`config.mk`:
```
export PLATFORM = ihp-sg13g2
export DESIGN_NAME = banco_registradores
export DESIGN_NICKNAME = d
export VERILOG_FILES = /design/src/rtl/mips_pkg.sv /design/src/rtl/porta_leitura.sv /design/src/rtl/banco_registradores.sv
export SDC_FILE = /design/constraint.sdc
export NUM_CORES = 2
export LEC_CHECK = 0
export CORE_ASPECT_RATIO = 0.7
export CORE_MARGIN = 30
export CORE_UTILIZATION = 50
export DETAILED_ROUTE_END_ITERATION = 12
export DONT_BUFFER_PORTS = 1
export PLACE_DENSITY = 0.66
export SETUP_SLACK_MARGIN = 0.2
export SYNTH_ARGS = -nofsm -noshare
export SYNTH_HDL_FRONTEND = slang
export SYNTH_HIERARCHICAL = 1
export SYNTH_SLANG_ARGS = --single-unit
export TNS_END_PERCENT = 100
```
`constraint.sdc`:
```
create_clock -name clk -period 2.6 [get_ports clk]
set_clock_uncertainty 0.05 [all_clocks]
set_input_delay 0.39 -clock clk [delete_from_list [all_inputs] [get_ports clk]]
set_output_delay 0.39 -clock clk [all_outputs]
set_load 0.005 [all_outputs]
```
`src/rtl/mips_pkg.sv`:
```
// Shared MIPS datapath constants and types, used by the register file,
// control unit and ALU.
package mips_pkg;

    localparam int DATA_W   = 32;
    localparam int ADDR_W   = 5;
    localparam int NUM_REGS = 32;

    typedef logic [ADDR_W-1:0] reg_addr_t;
    typedef logic [DATA_W-1:0] word_t;

    localparam reg_addr_t REG_ZERO = 5'd0;
    localparam reg_addr_t REG_SP   = 5'd29;
    localparam reg_addr_t REG_RA   = 5'd31;

endpackage

```
`src/rtl/porta_leitura.sv`:
```
// Combinational register-file read port: $0 forced to zero, optional
// write-first forwarding when REGFILE_BYPASS_EN is defined.
module porta_leitura #(
    parameter int DATA_W = 32,
    parameter int ADDR_W = 5
) (
    input  logic [DATA_W-1:0] regs [2**ADDR_W],
    input  logic [ADDR_W-1:0] rd_addr,
    input  logic              wr_en,
    input  logic [ADDR_W-1:0] wr_addr,
    input  logic [DATA_W-1:0] wr_data,
    output logic [DATA_W-1:0] rd_data
);

    logic [DATA_W-1:0] sel_s;

`ifndef REGFILE_BYPASS_EN
    // Write port is only observed by the forwarding path.
    logic unused_wr_s;
    assign unused_wr_s = ^{wr_en, wr_addr, wr_data};
`endif

    // Select stored or forwarded word, then force $0 to zero.
    always_comb begin
        sel_s   = regs[rd_addr];
        rd_data = {DATA_W{1'b0}};
`ifdef REGFILE_BYPASS_EN
        if (wr_en && (wr_addr == rd_addr)) begin
            sel_s = wr_data;
        end else begin
            sel_s = regs[rd_addr];
        end
`endif
        if (rd_addr == {ADDR_W{1'b0}}) begin
            rd_data = {DATA_W{1'b0}};
        end else begin
            rd_data = sel_s;
        end
    end

endmodule

```
`src/rtl/banco_registradores.sv`:
```
// 32 x 32-bit MIPS register file: two async read ports, one sync write port,
// per-register dirty scoreboard. Optional forwarding: REGFILE_BYPASS_EN.
module banco_registradores #(
    parameter int                 DATA_W   = 32,
    parameter int                 ADDR_W   = 5,
    parameter logic [DATA_W-1:0]  RESET_SP = 32'h7FFF_EFFC
) (
    input  logic                 clk,
    input  logic                 rst_n,
    input  logic [ADDR_W-1:0]    rs_addr,
    input  logic [ADDR_W-1:0]    rt_addr,
    output logic [DATA_W-1:0]    rs_data,
    output logic [DATA_W-1:0]    rt_data,
    input  logic                 wr_en,
    input  logic [ADDR_W-1:0]    wr_addr,
    input  logic [DATA_W-1:0]    wr_data,
    output logic [2**ADDR_W-1:0] dirty
);

    import mips_pkg::*;

    localparam int NREGS = 2**ADDR_W;

    logic [DATA_W-1:0] regs_r [NREGS];
    logic [NREGS-1:0]  dirty_r;
    logic              wr_ok_s;

    // Writes aimed at $0 are dropped so its storage and dirty bit stay clear.
    assign wr_ok_s = wr_en && (wr_addr != {ADDR_W{1'b0}});

    // Register storage and dirty scoreboard; $29 comes out of reset as sp.
    always_ff @(posedge clk or negedge rst_n) begin
        if (!rst_n) begin
            for (int i = 0; i < NREGS; i++) begin
                regs_r[i] <= (i == int'(REG_SP)) ? RESET_SP : {DATA_W{1'b0}};
            end
            dirty_r <= {NREGS{1'b0}};
        end else if (wr_ok_s) begin
            regs_r[wr_addr]  <= wr_data;
            dirty_r[wr_addr] <= 1'b1;
        end
    end

    assign dirty = dirty_r;

    porta_leitura #(.DATA_W(DATA_W), .ADDR_W(ADDR_W)) u_porta_rs (
        .regs    (regs_r),
        .rd_addr (rs_addr),
        .wr_en   (wr_en),
        .wr_addr (wr_addr),
        .wr_data (wr_data),
        .rd_data (rs_data)
    );

    porta_leitura #(.DATA_W(DATA_W), .ADDR_W(ADDR_W)) u_porta_rt (
        .regs    (regs_r),
        .rd_addr (rt_addr),
        .wr_en   (wr_en),
        .wr_addr (wr_addr),
        .wr_data (wr_data),
        .rd_data (rt_data)
    );

endmodule

```
# Yosys cells after proc, flatten, opt, wreduce, memory -nomap -nowiden
# Index checks and enable logic that the tools add are counted.
# classes
bitwise	4
n_mux	13
n_reduce_logical	6
n_lt_le_gt_ge	6
# ops
cell	n
1024-bit bitwise mux	1
32-bit binary-select mux with 5-bit select	2
32-bit 2-to-1 mux	7
32-bit demux with 5-bit select	1
32-bit OR	1
6-bit greater-or-equal comparator, second input constant	3
5-bit inverter with 6-bit output	3
5-bit zero test	2
5-bit by 6-bit < comparator with 1-bit output, second input constant	1
6-bit by 1-bit < comparator with 1-bit output, second input constant	1
1-bit demux with 5-bit select	1
5-bit by 1-bit greater-or-equal comparator with 1-bit output, second input constant	1
5-bit nonzero test	1
1-bit logical AND	3
1-bit 2-to-1 mux	1
# totals
wordCells	62
ff_bits	1056
out_inout_bits	96
in_bits	50

# Longest topological paths before layout
# logic_depth
depth_word	6
ltp_mapped	8
depth_no_buf	6

# Cells and area by module
# The synthesis kept the hierarchy.
# by_module_without_submodules
module	cells_per_inst	seq_area_each_um2	area_per_inst_um2	n_inst
banco_registradores	2424	50164.5	73461.4	1
porta_leitura	632	0.0	15261.4	2

# Worst setup path before layout
# No wires, ideal clock.
# synth_path
path_type	input to output
from	in rs_addr[2]
to	out rs_data[11]
path_buffers	3
path_slack_ps	1019
arrival_ps	1141
required_time_ps	2160
path_stages	7
path_cell_list	buf_16 > buf_16 > buf_8 > mux4_1 > mux4_1 > nand2_1 > nand2_1
# synth_via
elab_chain_cells	5
word_cells_on_any_way	6
cone_classes	4 x mux; 1 x bitwise; 1 x reduce/logical
# synth_rtl
item	line	source
from (decl)	banco_registradores.sv:10	input logic [ADDR_W-1:0] rs_addr,
5-bit inverter with 6-bit output (not written as such)	porta_leitura.sv:25	sel_s = regs[rd_addr];
32-bit binary-select mux with 5-bit select	porta_leitura.sv:25	
32-bit 2-to-1 mux (not written as such) (2 in a row)	porta_leitura.sv:25	
32-bit 2-to-1 mux *	porta_leitura.sv:34	if (rd_addr == {ADDR_W{1'b0}}) begin
to (decl)	banco_registradores.sv:12	output logic [DATA_W-1:0] rs_data,
# Every way passes the cells marked *; elsewhere a longest branch is shown, timed or not. The select of a mux whose other input is x is not followed.

# Final worst setup path
# layout_path
from	in rs_addr[4]
to	out rs_data[18]
# Same word-level chain as after synthesis.

==> results.md <==
* Area of the multi-input gates at 45640 um2
* H-tree lvl count at 5
* Total wire length at 246300 um
* Starting density of the core at 50.50%
* Mapped Cells at 3688
* Vias per inst at 8.142
* Power per cell area at 429.2 nW/um2
* Synthesis-stage register bit count at 1024
* Cell mode on critical path: buf_1
* Drt first pass iters at 5
* Routability Congestion at 0.4834
* Netlist Area Pre-Place at 104000 um2
* Vias after detailed routing at 33720
* Synth-to-Final Area Change at 6.817%
* Initial antenna violation count at 0
* Final-stage net count at 4131
* Final setup margin at 455.6 ps
* Total congestion overflow at 0
* Status: complete, but fails checks
* Failing checks: max-fanout violations
* Max-Slew Margin vs Limit at 73.00%
* Leakage at 6880 nW
* Die Y-Extent at 441.6 um
* Clk pin slew, worst setup/hold paths at 20 ps
* Slew at the pin with the worst max-slew slack at 676.9 ps
* HP Class: primary input to register
* Ys Warns at 5
* Yosys top cell by area: dfrbpq_1
* Slew Viols, Final at 0
* DR WL/cell at 59.47 um
* First-pass GRT wire length at 333600 um
* Share of layout cells above drive strength 1 at 10.62%
* Yosys top cell area share at 48.24%
* Overall Global Routing Usage at 11.16%
* Clk buf depth at 4
* Fin crit share at 82.48%
* Worst VDD drop at 22.67 mV
* Pin count of the biggest net entering global routing at 266
* Critical Path Sink Type: output port
* DRC at 0
* DP HPWL at 153400 um
* Area of the core at 205900 um2
* WP buf/inv at 4
* Root Driver: buf_16
* Max-fanout violation count at 12
* Most common cell in the netlist: mux2_1
* CTS tree: done
* Max_cap viols at 0
* Final setup viols at 0
* Clock Latency Late Sink at 410 ps
* CP delay by family, top: buffers and inverters
* Main flop type after synthesis: dfrbpq_1
* RSZ-0062 raised after global routing: yes
* N_taps at 0
* Crit-path cells: nor2b_1, buf_1, buf_1, a22oi_1, a221oi_1, buf_2, buf_8
* Vias in the first global route at 35940
* Fillers at 9931
* CTS Buf Count at 177
* Syn_area_per_cell at 28.20 um2
* WS Path Type: primary input to output port
* Register Area at 50160 um2
* Number of library cell types mapped by synthesis at 33
* CP startpoint kind: primary input
* # rows at 100
* Final core occ at 53.94%
* Tmin final at 2144 ps
* CTS sink cnt at 1024
* Critical Path RT at 2160 ps
* Port bufs at 0
* Die footprint at 267200 um2
* Crit-path slowest cell: a221oi_1
* Max Fanout on Critical Path at 37
* Post-DRT Antenna Nets at 0
* Worst EP arrival at 1700 ps
* # IOs at 146
* Fmax at 466.3 MHz
* DRT iter0 DRCs at 1807
* Slowest stage delay, CP at 370 ps
* Synth top area cells: dfrbpq_1 (48%), mux2_1 (20%), mux4_1 (19%)
* Die extent in x at 605.1 um
* Pre-CTS WS at -250.2 ps
* Fin. Hold Viols at 0
* Synth top cells by count: mux2_1 (1130), dfrbpq_1 (1024), mux4_1 (524)
* Register area share after synthesis at 48.24%
==> area by class of cell <==
class,instances,share of cell area [%]
Sequential cell,1024,45.16
Multi-Input combinational cell,2164,41.09
Clock buffer,177,7.228
Timing Repair Buffer,620,5.650
Tie cell,64,0.4182
Antenna cell,62,0.3038
Inverter,30,0.1470
==> worst paths after layout <==
| path | endpoint | cells after the start | startpoint | slack, ps |
|---|---|---|---|---|
| worst max-delay path | rs_data[18] | 7 | rs_addr[4] | 460 |
| worst min-delay path | regs_r[91] | 1 | wr_data[27] | 30 |
| worst max register to register | regs_r[101] | 1 | regs_r[101] | 2060 |
| worst min register to register | dirty[0] | 0 | dirty[0] | 170 |
| max in group asynchronous | regs_r[786] | 9 | rst_n | 890 |
| min in group asynchronous | regs_r[101] | 3 | rst_n | 420 |
==> kinds of logic after synthesis <==
kind of cell / after synthesis / synth area share (%)
muxes: 1654 / 38.92
AOI/OAI and AO/OA: 188 / 1.875
DFF: 1024 / 48.24
buffers and inverters: 499 / 8.039
other: 1 / 0.006980
and+or+nand+nor: 322 / 2.919
==> cells in the final DEF (no fill, tap or decap), types with 11 or more instances in the layout <==
| cell | n |
|---|---|
| nor2_1 | 30 |
| antennanp | 62 |
| mux4_1 | 524 |
| mux2_1 | 1127 |
| buf_8 | 44 |
| nor4_2 | 11 |
| dlygate4sd3_1 | 54 |
| nand2_2 | 42 |
| or2_1 | 22 |
| buf_4 | 26 |
| buf_2 | 83 |
| dfrbpq_1 | 1024 |
| nand2_1 | 77 |
| tielo | 64 |
| nor3_2 | 16 |
| o21ai_1 | 86 |
| buf_16 | 183 |
| a22oi_1 | 72 |
| nand4_1 | 24 |
| a221oi_1 | 20 |
| inv_1 | 30 |
| buf_1 | 407 |
| nand2b_1 | 37 |
==> timing repair <==
action | in CTS | in global routing
endpoints found under the setup margin | 44 | 64
cloned | 0 | 8
gates resized for setup | 64 | 15
hold endpoints to repair | 448 | 7
hold buffers | 48 | 6
setup buffers | 1 | 2
pin swaps | 31 | 5
==> report_power, final <==
group	internal, W	switching (W)	total (W)
registers	0.0253	0.00156	0.0269
clock network	0.00991	0.00508	0.0150
logic	0.00381	0.00200	0.00582
==> through the flow <==
stage / power, W / TNS (ps) / instance area (um2) / hold WS, ps / std cells
floorplan: 0.03116 / 0 / 104400 / 207.4 / 3751
global placement: 0.03244 / -3043 / 100600 / 176.8 / 3765
detailed placement: 0.03250 / -1449 / 100600 / 177.9 / 3765
CTS: 0.04752 / -849.8 / 109700 / 0.2022 / 3991
global route: 0.04895 / -56.28 / 110700 / 1.714 / 4079
finish: 0.04768 / 0 / 111100 / 32.73 / 4141
==> registers in the layout, summed over array words and instances, names as in the netlist <==
register	count
dirty	32
regs_r	992
==> metal layers <==
layer,wire (um),global-route usage (%),vias to the layer above
Metal2,114700,23.99,16940
Metal5,87,0,-
Metal4,4576,0.07066,10
Metal3,126800,20.79,590
Metal1,-,-,16180
No activity file was read; power rests on OpenSTA's default activity.
